`src/rtl/i2cmb_rtl_pkg.sv`:
```
// Shared types for the I2CMB byte-level command engine.
package i2cmb_rtl_pkg;

    localparam int unsigned BUS_ID_W = 4;
    localparam int unsigned DATA_W   = 8;

    typedef enum logic [2:0] {
        CMD_WAIT     = 3'd0,
        CMD_WRITE    = 3'd1,
        CMD_READ_ACK = 3'd2,
        CMD_READ_NAK = 3'd3,
        CMD_START    = 3'd4,
        CMD_STOP     = 3'd5,
        CMD_SET_BUS  = 3'd6,
        CMD_RSVD     = 3'd7
    } cmd_code_t;

    typedef enum logic [1:0] {
        RSP_DONE     = 2'd0,
        RSP_ARB_LOST = 2'd1,
        RSP_NAK      = 2'd2,
        RSP_ERR      = 2'd3
    } rsp_code_t;

    typedef enum logic [1:0] {
        BIT_START = 2'd0,
        BIT_STOP  = 2'd1,
        BIT_WRITE = 2'd2,
        BIT_READ  = 2'd3
    } bit_cmd_t;

    typedef enum logic [3:0] {
        ST_IDLE   = 4'd0,
        ST_START  = 4'd1,
        ST_STOP   = 4'd2,
        ST_WR_BIT = 4'd3,
        ST_WR_ACK = 4'd4,
        ST_RD_BIT = 4'd5,
        ST_RD_ACK = 4'd6,
        ST_WAIT   = 4'd7,
        ST_RESP   = 4'd8
    } byte_state_t;

endpackage

```
`src/rtl/i2cmb_byte_ctrl_if.sv`:
```
// Command/response and bit-sequencer handshake bundle of the byte engine.
interface i2cmb_byte_ctrl_if;

    logic                                   cmd_valid_i;
    logic                                   cmd_ready_o;
    logic [2:0]                             cmd_code_i;
    logic [i2cmb_rtl_pkg::DATA_W-1:0]       cmd_data_i;
    logic                                   rsp_valid_o;
    logic [1:0]                             rsp_code_o;
    logic [i2cmb_rtl_pkg::DATA_W-1:0]       rsp_data_o;
    logic [i2cmb_rtl_pkg::BUS_ID_W-1:0]     bus_sel_o;
    logic                                   bus_captured_o;
    logic                                   bit_cmd_valid_o;
    logic [1:0]                             bit_cmd_o;
    logic                                   bit_wdat_o;
    logic                                   bit_done_i;
    logic                                   bit_arb_lost_i;
    logic                                   bit_rdat_i;

    // Engine side
    modport master (
        input  cmd_valid_i, cmd_code_i, cmd_data_i, bit_done_i, bit_arb_lost_i, bit_rdat_i,
        output cmd_ready_o, rsp_valid_o, rsp_code_o, rsp_data_o, bus_sel_o, bus_captured_o,
               bit_cmd_valid_o, bit_cmd_o, bit_wdat_o
    );

    // Register block / bit sequencer side
    modport slave (
        output cmd_valid_i, cmd_code_i, cmd_data_i, bit_done_i, bit_arb_lost_i, bit_rdat_i,
        input  cmd_ready_o, rsp_valid_o, rsp_code_o, rsp_data_o, bus_sel_o, bus_captured_o,
               bit_cmd_valid_o, bit_cmd_o, bit_wdat_o
    );

endinterface

```
`src/rtl/i2cmb_ms_timer.sv`:
```
// Millisecond countdown for WAIT; done_c is high in the last cycle of the wait.
module i2cmb_ms_timer #(
    parameter int unsigned CLK_PER_MS = 100000
) (
    input  logic       clk,
    input  logic       rst,
    input  logic       load,
    input  logic [7:0] ms,
    output logic       done_c
);

    localparam int unsigned CYC_W = (CLK_PER_MS > 1) ? $clog2(CLK_PER_MS) : 1;

    logic             running_q;
    logic [7:0]       ms_q;
    logic [CYC_W-1:0] cyc_q;

    assign done_c = running_q && (ms_q == 8'd1) && (cyc_q == '0);

    // First period is one shorter because the acceptance cycle already counts (CLK_PER_MS >= 2).
    always_ff @(posedge clk) begin
        if (rst) begin
            running_q <= 1'b0;
            ms_q      <= '0;
            cyc_q     <= '0;
        end else if (load) begin
            running_q <= 1'b1;
            ms_q      <= ms;
            cyc_q     <= CYC_W'(CLK_PER_MS - 2);
        end else if (running_q) begin
            if (cyc_q == '0) begin
                if (done_c) begin
                    running_q <= 1'b0;
                end else begin
                    ms_q  <= ms_q - 8'd1;
                    cyc_q <= CYC_W'(CLK_PER_MS - 1);
                end
            end else begin
                cyc_q <= cyc_q - CYC_W'(1);
            end
        end
    end

endmodule

```
`src/rtl/i2cmb_byte_ctrl.sv`:
```
// Byte-level I2C command engine: expands one byte command into bit commands and returns a response.
module i2cmb_byte_ctrl
    import i2cmb_rtl_pkg::*;
#(
    parameter int unsigned NUM_BUSES  = 16,
    parameter int unsigned CLK_PER_MS = 100000
) (
    input  logic               clk_i,
    input  logic               rst_i,
    i2cmb_byte_ctrl_if.master  bus
);

    byte_state_t            state_q, state_d;
    logic [2:0]             cnt_q, cnt_d;
    logic [DATA_W-1:0]      shift_q, shift_d;
    cmd_code_t              code_q, code_d;
    logic                   bit_valid_q, bit_valid_d;
    bit_cmd_t               bit_cmd_q, bit_cmd_d;
    logic                   bit_wdat_q, bit_wdat_d;
    logic                   rsp_valid_q, rsp_valid_d;
    rsp_code_t              rsp_code_q, rsp_code_d;
    logic [DATA_W-1:0]      rsp_data_q, rsp_data_d;
    logic [BUS_ID_W-1:0]    bus_sel_q, bus_sel_d;
    logic                   captured_q, captured_d;
    logic                   ready_q, ready_d;
    rsp_code_t              imm_code;
    logic                   timer_load;
    logic                   timer_done_c;
    cmd_code_t              code_in;

    assign code_in = cmd_code_t'(bus.cmd_code_i);

    i2cmb_ms_timer #(.CLK_PER_MS(CLK_PER_MS)) u_timer (
        .clk    (clk_i),
        .rst    (rst_i),
        .load   (timer_load),
        .ms     (bus.cmd_data_i),
        .done_c (timer_done_c)
    );

    always_ff @(posedge clk_i) begin
        if (rst_i) begin
            state_q     <= ST_IDLE;
            cnt_q       <= '0;
            shift_q     <= '0;
            code_q      <= CMD_WAIT;
            bit_valid_q <= 1'b0;
            bit_cmd_q   <= BIT_START;
            bit_wdat_q  <= 1'b0;
            rsp_valid_q <= 1'b0;
            rsp_code_q  <= RSP_DONE;
            rsp_data_q  <= '0;
            bus_sel_q   <= '0;
            captured_q  <= 1'b0;
            ready_q     <= 1'b0;
        end else begin
            state_q     <= state_d;
            cnt_q       <= cnt_d;
            shift_q     <= shift_d;
            code_q      <= code_d;
            bit_valid_q <= bit_valid_d;
            bit_cmd_q   <= bit_cmd_d;
            bit_wdat_q  <= bit_wdat_d;
            rsp_valid_q <= rsp_valid_d;
            rsp_code_q  <= rsp_code_d;
            rsp_data_q  <= rsp_data_d;
            bus_sel_q   <= bus_sel_d;
            captured_q  <= captured_d;
            ready_q     <= ready_d;
        end
    end

    always_comb begin
        state_d     = state_q;
        cnt_d       = cnt_q;
        shift_d     = shift_q;
        code_d      = code_q;
        bit_valid_d = bit_valid_q;
        bit_cmd_d   = bit_cmd_q;
        bit_wdat_d  = bit_wdat_q;
        rsp_code_d  = rsp_code_q;
        rsp_data_d  = rsp_data_q;
        bus_sel_d   = bus_sel_q;
        captured_d  = captured_q;
        imm_code    = RSP_ERR;
        timer_load  = 1'b0;

        case (state_q)
            ST_IDLE: begin
                if (bus.cmd_valid_i && ready_q) begin
                    code_d  = code_in;
                    shift_d = bus.cmd_data_i;
                    cnt_d   = '0;
                    state_d = ST_RESP;
                    case (code_in)
                        CMD_WAIT: if (!captured_q) begin
                            if (bus.cmd_data_i == '0) imm_code = RSP_DONE;
                            else begin
                                timer_load = 1'b1;
                                state_d    = ST_WAIT;
                            end
                        end
                        CMD_WRITE:    if (captured_q) state_d = ST_WR_BIT;
                        CMD_READ_ACK,
                        CMD_READ_NAK: if (captured_q) state_d = ST_RD_BIT;
                        CMD_START:    state_d = ST_START;
                        CMD_STOP:     if (captured_q) state_d = ST_STOP;
                        CMD_SET_BUS:  if (!captured_q && ({1'b0, bus.cmd_data_i} < 9'(NUM_BUSES))) begin
                            bus_sel_d = bus.cmd_data_i[BUS_ID_W-1:0];
                            imm_code  = RSP_DONE;
                        end
                        default: ;
                    endcase
                    if (state_d == ST_RESP) rsp_code_d = imm_code;
                end
            end

            // Shared bit handshake: raise, hold until done/arb, then drop for one cycle.
            ST_START, ST_STOP, ST_WR_BIT, ST_WR_ACK, ST_RD_BIT, ST_RD_ACK: begin
                if (!bit_valid_q) begin
                    bit_valid_d = 1'b1;
                    bit_wdat_d  = 1'b0;
                    case (state_q)
                        ST_START:  bit_cmd_d = BIT_START;
                        ST_STOP:   bit_cmd_d = BIT_STOP;
                        ST_WR_BIT: begin
                            bit_cmd_d  = BIT_WRITE;
                            bit_wdat_d = shift_q[DATA_W-1];
                        end
                        ST_RD_ACK: begin
                            bit_cmd_d  = BIT_WRITE;
                            bit_wdat_d = (code_q == CMD_READ_NAK);
                        end
                        default:   bit_cmd_d = BIT_READ;
                    endcase
                end else if (bus.bit_arb_lost_i) begin
                    bit_valid_d = 1'b0;
                    captured_d  = 1'b0;
                    rsp_code_d  = RSP_ARB_LOST;
                    state_d     = ST_RESP;
                end else if (bus.bit_done_i) begin
                    bit_valid_d = 1'b0;
                    case (state_q)
                        ST_START: begin
                            captured_d = 1'b1;
                            rsp_code_d = RSP_DONE;
                            state_d    = ST_RESP;
                        end
                        ST_STOP: begin
                            captured_d = 1'b0;
                            rsp_code_d = RSP_DONE;
                            state_d    = ST_RESP;
                        end
                        ST_WR_BIT: begin
                            shift_d = {shift_q[DATA_W-2:0], 1'b0};
                            cnt_d   = cnt_q + 3'd1;
                            if (cnt_q == 3'd7) state_d = ST_WR_ACK;
                        end
                        ST_WR_ACK: begin
                            rsp_code_d = bus.bit_rdat_i ? RSP_NAK : RSP_DONE;
                            state_d    = ST_RESP;
                        end
                        ST_RD_BIT: begin
                            shift_d = {shift_q[DATA_W-2:0], bus.bit_rdat_i};
                            cnt_d   = cnt_q + 3'd1;
                            if (cnt_q == 3'd7) state_d = ST_RD_ACK;
                        end
                        default: begin
                            rsp_data_d = shift_q;
                            rsp_code_d = RSP_DONE;
                            state_d    = ST_RESP;
                        end
                    endcase
                end
            end

            ST_WAIT: begin
                if (timer_done_c) begin
                    rsp_code_d = RSP_DONE;
                    state_d    = ST_RESP;
                end
            end

            ST_RESP: state_d = ST_IDLE;

            default: state_d = ST_IDLE;
        endcase

        rsp_valid_d = (state_d == ST_RESP);
        ready_d     = (state_d == ST_IDLE);
    end

    assign bus.cmd_ready_o     = ready_q;
    assign bus.rsp_valid_o     = rsp_valid_q;
    assign bus.rsp_code_o      = rsp_code_q;
    assign bus.rsp_data_o      = rsp_data_q;
    assign bus.bus_sel_o       = bus_sel_q;
    assign bus.bus_captured_o  = captured_q;
    assign bus.bit_cmd_valid_o = bit_valid_q;
    assign bus.bit_cmd_o       = bit_cmd_q;
    assign bus.bit_wdat_o      = bit_wdat_q;

endmodule

```
`src/flat_wrapper.sv`:
```
// flat-port wrapper written by rule: the top's interface ports become plain ports
module i2cmb_byte_ctrl_flat import i2cmb_rtl_pkg::*;
#(
    parameter int unsigned NUM_BUSES  = 16,
    parameter int unsigned CLK_PER_MS = 100000
)
  (clk_i, rst_i, bus_cmd_valid_i, bus_cmd_code_i, bus_cmd_data_i, bus_bit_done_i, bus_bit_arb_lost_i, bus_bit_rdat_i, bus_cmd_ready_o, bus_rsp_valid_o, bus_rsp_code_o, bus_rsp_data_o, bus_bus_sel_o, bus_bus_captured_o, bus_bit_cmd_valid_o, bus_bit_cmd_o, bus_bit_wdat_o);
  i2cmb_byte_ctrl_if bus_i ();
  input  logic clk_i;
  input  logic rst_i;
  input wire logic [$bits(bus_i.cmd_valid_i)-1:0] bus_cmd_valid_i;
  input wire logic [$bits(bus_i.cmd_code_i)-1:0] bus_cmd_code_i;
  input wire logic [$bits(bus_i.cmd_data_i)-1:0] bus_cmd_data_i;
  input wire logic [$bits(bus_i.bit_done_i)-1:0] bus_bit_done_i;
  input wire logic [$bits(bus_i.bit_arb_lost_i)-1:0] bus_bit_arb_lost_i;
  input wire logic [$bits(bus_i.bit_rdat_i)-1:0] bus_bit_rdat_i;
  output wire logic [$bits(bus_i.cmd_ready_o)-1:0] bus_cmd_ready_o;
  output wire logic [$bits(bus_i.rsp_valid_o)-1:0] bus_rsp_valid_o;
  output wire logic [$bits(bus_i.rsp_code_o)-1:0] bus_rsp_code_o;
  output wire logic [$bits(bus_i.rsp_data_o)-1:0] bus_rsp_data_o;
  output wire logic [$bits(bus_i.bus_sel_o)-1:0] bus_bus_sel_o;
  output wire logic [$bits(bus_i.bus_captured_o)-1:0] bus_bus_captured_o;
  output wire logic [$bits(bus_i.bit_cmd_valid_o)-1:0] bus_bit_cmd_valid_o;
  output wire logic [$bits(bus_i.bit_cmd_o)-1:0] bus_bit_cmd_o;
  output wire logic [$bits(bus_i.bit_wdat_o)-1:0] bus_bit_wdat_o;
  assign bus_i.cmd_valid_i = bus_cmd_valid_i;
  assign bus_i.cmd_code_i = bus_cmd_code_i;
  assign bus_i.cmd_data_i = bus_cmd_data_i;
  assign bus_i.bit_done_i = bus_bit_done_i;
  assign bus_i.bit_arb_lost_i = bus_bit_arb_lost_i;
  assign bus_i.bit_rdat_i = bus_bit_rdat_i;
  assign bus_cmd_ready_o = bus_i.cmd_ready_o;
  assign bus_rsp_valid_o = bus_i.rsp_valid_o;
  assign bus_rsp_code_o = bus_i.rsp_code_o;
  assign bus_rsp_data_o = bus_i.rsp_data_o;
  assign bus_bus_sel_o = bus_i.bus_sel_o;
  assign bus_bus_captured_o = bus_i.bus_captured_o;
  assign bus_bit_cmd_valid_o = bus_i.bit_cmd_valid_o;
  assign bus_bit_cmd_o = bus_i.bit_cmd_o;
  assign bus_bit_wdat_o = bus_i.bit_wdat_o;
  i2cmb_byte_ctrl #(.NUM_BUSES(NUM_BUSES), .CLK_PER_MS(CLK_PER_MS)) u_core (.clk_i(clk_i), .rst_i(rst_i), .bus(bus_i));
endmodule
```
`config.mk`:
```
export PLATFORM = asap7
export DESIGN_NAME = i2cmb_byte_ctrl_flat
export DESIGN_NICKNAME = d
export VERILOG_FILES = /design/src/rtl/i2cmb_rtl_pkg.sv /design/src/rtl/i2cmb_byte_ctrl_if.sv /design/src/rtl/i2cmb_ms_timer.sv /design/src/rtl/i2cmb_byte_ctrl.sv /design/src/flat_wrapper.sv
export SDC_FILE = /design/constraint.sdc
export NUM_CORES = 1
export LEC_CHECK = 0
export ABC_AREA = 1
export BUFFER_PORTS_ARGS = -buffer_cell BUFx3_ASAP7_75t_R
export CORE_MARGIN = 0.75
export CORE_UTILIZATION = 31
export CORNER = TC
export DETAILED_ROUTE_END_ITERATION = 7
export GPL_TIMING_DRIVEN = 0
export HOLD_SLACK_MARGIN = 2.0
export PLACE_DENSITY = 0.52
export SLEW_MARGIN = 5
export SYNTH_ARGS = -nofsm -noshare
export SYNTH_HDL_FRONTEND = slang
export SYNTH_SLANG_ARGS = --single-unit
export TNS_END_PERCENT = 5
```
`constraint.sdc`:
```
# times in ps, capacitances in fF
create_clock -name clk_i -period 271 [get_ports clk_i]
set_input_delay 40.65 -clock clk_i [delete_from_list [all_inputs] [get_ports clk_i]]
set_output_delay 40.65 -clock clk_i [all_outputs]
set_load 1 [all_outputs]
```
# Yosys cells after proc, flatten, opt, wreduce, memory -nomap -nowiden
# Index checks and enable logic that the tools add are counted.
# W data, S select, Z words.
totals:
  output_inout_bits: 21
  in_bits: 17
  word_cells: 155
  ff_bits: 65
op_classes:
  n_reduce_logical: 33
  eq_ne: 31
  addsub: 3
  n_bitwise: 3
  mux: 67
  magnitude_cmp: 1
ops:
  columns: ["operator", "count"]
  rows:
  - ["$mux W17", 4]
  - ["$mux W8", 8]
  - ["$mux W4", 14]
  - ["$pmux W8 S2", 2]
  - ["$mux W2", 10]
  - ["$pmux W4 S5", 1]
  - ["$logic_not A17 Y1", 1]
  - ["$sub A17 B1 Y17 const B", 1]
  - ["$eq A4 B3 Y1 const B", 4]
  - ["$mux W3", 5]
  - ["$mux W1", 14]
  - ["$eq A3 B3 Y1 const B", 4]
  - ["$pmux W2 S3", 2]
  - ["$pmux W4 S3", 1]
  - ["$reduce_and A6 Y1", 2]
  - ["$ne A2 B1 Y1 const B", 5]
  - ["$eq A3 B2 Y1 const B", 3]
  - ["$eq A4 B2 Y1 const B", 2]
  - ["$eq A4 B4 Y1 const B", 2]
  - ["$eq A8 B1 Y1 const B", 1]
  - ["$logic_not A4 Y1", 2]
  - ["$logic_not A8 Y1", 1]
  - ["$lt A8 B5 Y1 const B", 1]
  - ["$ne A2 B2 Y1 const B", 4]
  - ["25 further kinds", 44]

# Logic depth before layout (Yosys ltp)
depth:
  depth_word: 10
  mapped_depth: 11
  depth_no_buf: 10

# Cells and area by module
# A second synthesis with hierarchy kept.
unflattened:
  cells_unflattened: 521
  area_unflattened_um2: 62.096
by_module_without_submodules:
  columns: ["mod", "area_per_inst_um2", "seq_area_each_um2", "instances", "cells_per_inst"]
  rows:
  - ["i2cmb_byte_ctrl", 33.607, 11.081, 1, 283]
  - ["i2cmb_ms_timer", 28.489, 7.582, 1, 238]

# Worst setup path after synthesis
# Ideal clock, no wire load.
synth_timing:
  path_type: "reg-to-reg"
  start: "register u_core.state_q[2]"
  end: "register u_core.cnt_q[1]"
  required_time_ps: 250.8
  arrival_time_ps: 275.2
  path_stages_with_launch: 10
  synth_period_minus_slack_ps: 295.3
  setup_ps: 20.2
  setup_slack_ps: -24.3
  path_buffers: 0
  cell_sequence: "DFFHQNx1 NAND2x1 NOR2x2 NAND2x2 INVx3 AO21x1 NAND2x1 INVx3 AO21x1 NOR2x1"
synth_between:
  elab_chain_cells: 4
  elab_cells_between_ends: 17
  classes_between: "eq/ne (11); mux (1); reduce/logical (5)"
synth_lines:
  columns: ["element", "line_no", "text"]
  rows:
  - ["from (decl)", "i2cmb_byte_ctrl.sv:13", "byte_state_t state_q, state_d;"]
  - ["from (signal assigned)", "i2cmb_byte_ctrl.sv:57", "state_q <= state_d;"]
  - ["$eq A4 B1 Y1 (tied with other cells)", "i2cmb_byte_ctrl.sv:88", "case (state_q)"]
  - ["$reduce_or A6 Y1 / $reduce_or A2 Y1 (equally long branches)", null, null]
  - ["$ne A2 B2 Y1 (no source line) (tied with other cells)", null, null]
  - ["$reduce_and A6 Y1 (no source line)", null, null]
  - ["to (signal assigned)", "i2cmb_byte_ctrl.sv:58", "cnt_q <= cnt_d;"]
  - ["to (decl)", "i2cmb_byte_ctrl.sv:14", "logic [2:0] cnt_q, cnt_d;"]
# Several ways; a longest one is shown, not always the timed one.
# A chain may end at the register's enable or synchronous reset.

==> run_results.csv <==
group,metric,value,unit
route,drtIter0Drc,62,
critical_path,regToRegSetupSlack,-17,ps
critical_path,r2r_start,"u_core.bus.rsp_valid_o",
synthesis,synth_cell_types,31,
clock_tree,cts_tree,"done",
power_and_ir_drop,pwr_density_cell,9950,mW/mm²
final_layout,fill_cells,934,
status,violations,"setup timing",
min_path,hold_class,"in -> reg",
synthesis,synth_top_area_share,31.7,%
critical_path,cp_slowest_cell,"DFFHQNx2",
final_layout,drive_gt1_share,36.9,%
timing,tightestPinTransition,92.1,ps
critical_path,r2r.worst_path.cells,10,
synthesis,synthCells,501,
timing,finalCritPeriodShare,106,%
die,rows,50,
synthesis,synth_ff_type,"DFFHQNx1",
global_routing,grt_use_m2,15.5,%
placed_design,placed_cell_area,65.2,µm²
global_routing,grt_max_degree,13,
synthesis,synth-seq-area-share,31.7,%
global_routing,grt_use_m3,14.2,%
final_layout,final_cells,693,
route,drc_errors,0,
critical_path,critPathKind,"reg -> reg",
power_and_ir_drop,leakage,75.4,nW
die,core,186,µm²
route,drt-pass1-iter-count,4,
critical_path,path_cells,"BUFx6f -> NAND2x2 -> NOR2x2 -> NAND2x2 -> NOR2x2 -> AOI21x1 -> BUFx6f -> BUFx12f -> AO21x1 -> NOR2x1",
placed_design,port_buffers,37,
critical_path,end_kind,"flip-flop",
clock_tree,cts_sinks,64,
clock_tree,cts_buffers,9,
synthesis,syn_area,58.9,µm²
final_layout,nets,605,
die,die_h,15.3,µm
power_and_ir_drop,peakVddDrop,2920,µV
die,die_area,234,µm²
synthesis,yosysWarnings,1,
synthesis,synthTopCellsByArea,"DFFHQNx1 32%, NAND2x1 9.9%, AOI21x1 9.5%",
synthesis,synthTopCellsByCount,"78 x INVx1, 67 x NAND2x1, 64 x DFFHQNx1",
clock_tree,cts-root-buf,"BUFx4",
critical_path,r2r_end,"u_core.u_timer.ms_q[6]",
timing,slew_viol_final,0,
clock_tree,clockBufferDepth,2,
global_routing,grt_use_m4,1.70,%
min_path,min_path_cells,2,
route,viasPerCell,6.36,
route,wire_per_inst,1.80,µm
final_layout,antenna_cells,0,
timing,rsz0062_at_grt,"true",
placed_design,dp_cells,638,
min_path,min_from,"bus_cmd_data_i[0]",
flow_run,drv_cap,0,
placed_design,routabilityCongestion,0.551,
critical_path,max_stage_delay,73,ps
final_layout,regArea,18.7,µm²
status,status,"finished with violations",
timing,finalWorstSetupSlack,-16.8,ps
global_routing,grt_first_pass_wirelength,1990,µm
synthesis,synth_seq_cells,64,
critical_path,crit_required,330,ps
synthesis,async_reset_ff_share,0,%
global_routing,track_usage,6.86,%
clock_tree,htree_levels,3,
synthesis,synth_nets,518,
global_routing,grt.overflow.total,0,
timing,max_slew_margin,71.2,%
clock_tree,path_clk_slew,23,ps
timing,hold_violations,0,
global_routing,grt_pass1_vias,4094,
synthesis,yosysMostFrequentCell,"INVx1",
synthesis,avgSynthCellArea,0.118,µm²
critical_path,cp-start-kind,"flip-flop",
timing,setup-violations-final,36,
final_layout,fin_area,72.4,µm²
route,antenna_left,0,
final_layout,syn_to_final_growth,22.9,%
placed_design,dp_hpwl,916,µm
die,num_io_pins,38,
synthesis,yosysTopAreaCell,"DFFHQNx1",
route,drt_wl_total,1250,µm
global_routing,busiest_layer,"M2",
route,vias,4408,
die,die_x,15.3,µm
clock_tree,worstSkewPairLatency,64,ps
min_path,hold_end,"u_core.bus.bus_sel_o[0]",
final_layout,multi_input_area,36.1,µm²
timing,max_clock_freq,3470,MHz
timing,min_period,288,ps
die,start_util,31.7,%
critical_path,critPathMaxFanout,5,
critical_path,arrival,346,ps
timing,whs,5.20,ps
timing,clock_skew,3.91,ps
==> critical path: cells and delay by family, from the launching register on <==
kind	cells	cell delay [ps]
AOI/OAI and AO/OA	2	48
buffers and inverters	3	70
DFF	1	73
and+or+nand+nor	5	86
==> through the flow <==
| step | setup TNS (ps) | worst slack (ps) | power, W | utilization (%) |
|---|---|---|---|---|
| after detailed placement | -1855 | -52.4 | 0.000486 | 35.1 |
| after CTS | -175 | -12.5 | 0.000726 | 38.9 |
| after global routing | -595 | -26.0 | 0.000744 | 39.0 |
| after global placement | -1829 | -52.7 | 0.000486 | 35.1 |
| final | -238 | -16.8 | 0.000720 | 39.0 |
| after floorplan | -465 | -19.9 | 0.000456 | - |
==> cells by family (layout without fill, tap and decap cells) <==
kind of cell | count (synthesis) | count (layout) | share of synthesized area (%)
AOI/OAI and AO/OA | 155 | 155 | 28.8
xor gates and xnor gates | 6 | 6 | 1.63
buffers and inverters | 101 | 193 | 9.00
and+or+nand+nor | 175 | 175 | 28.9
DFF | 64 | 64 | 31.7
==> cell usage in the layout, fill, tap and decap left out, drive strengths merged, types with 4 or more instances in the layout <==
cell type and n:
BUF 103, INV 90, NAND2 71, DFFHQN 64, AOI21 48, NOR2 48
OA21 37, AO21 30, OAI21 20, AND2 14, NAND3 13, OR3 12
OA211 12, AND3 6, XOR2 6, NOR3 5, AOI211 4
==> flip-flops by register name, indices dropped and copies added, names as in the netlist, 2 cells and up <==
name	flops
u_core.u_timer.ms_q	8
u_core.bus.rsp_data_o	8
u_core.bus.rsp_code_o	2
u_core.shift_q	8
u_core.code_q	3
u_core.cnt_q	3
u_core.state_q	3
u_core.bus.bus_sel_o	4
u_core.u_timer.cyc_q	17
u_core.bus.bit_cmd_o	2
==> where the power goes <==
part / total, W / leakage (nW) / switching [W] / internal (W)
sequential: 0.000310 / 14.3 / 0.00000995 / 0.000300
clock: 0.000216 / 2.23 / 0.000116 / 0.000100
combinational: 0.000194 / 58.8 / 0.000107 / 0.0000875
total: 0.000720 / 75.4 / 0.000233 / 0.000488
==> worst max path at each step <==
| stage | from | end |
|---|---|---|
| 5_1_grt | u_core.bus.rsp_valid_o | u_core.u_timer.ms_q[6] |
| 2_1_floorplan | u_core.state_q[1] | u_core.cnt_q[1] |
| 3_3_place_gp | u_core.state_q[1] | u_core.u_timer.cyc_q[12] |
| 4_1_cts | u_core.bus.rsp_valid_o | u_core.u_timer.ms_q[6] |
| 3_5_place_dp | u_core.state_q[1] | u_core.u_timer.cyc_q[12] |
| 6_report | u_core.bus.rsp_valid_o | u_core.u_timer.ms_q[6] |
==> layout make-up <==
cell class | count | area share, %
Timing Repair Buffer | 76 | 9.50
Inverter | 85 | 5.52
Clock inverter | 5 | 0.624
Clock buffer | 11 | 1.83
Tap cell | 100 | 4.03
Multi-Input combinational cell | 336 | 49.9
Buffer | 16 | 2.80
Sequential cell | 64 | 25.8
==> layer usage <==
metal	part of all wire, %	routed length (µm)	vias to the layer above
M5	2.2	28	0
M2	42	523	2393
M4	5.9	74	41
M7	0	0	-
M3	50	623	174
M1	-	-	1800
M6	0	0	0
==> timing repair <==
item                       in CTS  in global routing
hold endpoints to repair        3                  0
hold buffers                    3                  0
pin swaps                      24                  2
resized for setup              49                  0
setup endpoints to repair      56                 48
cloned                          3                  0
setup buffers                  32                  1
(Power assumes the default switching activity.)
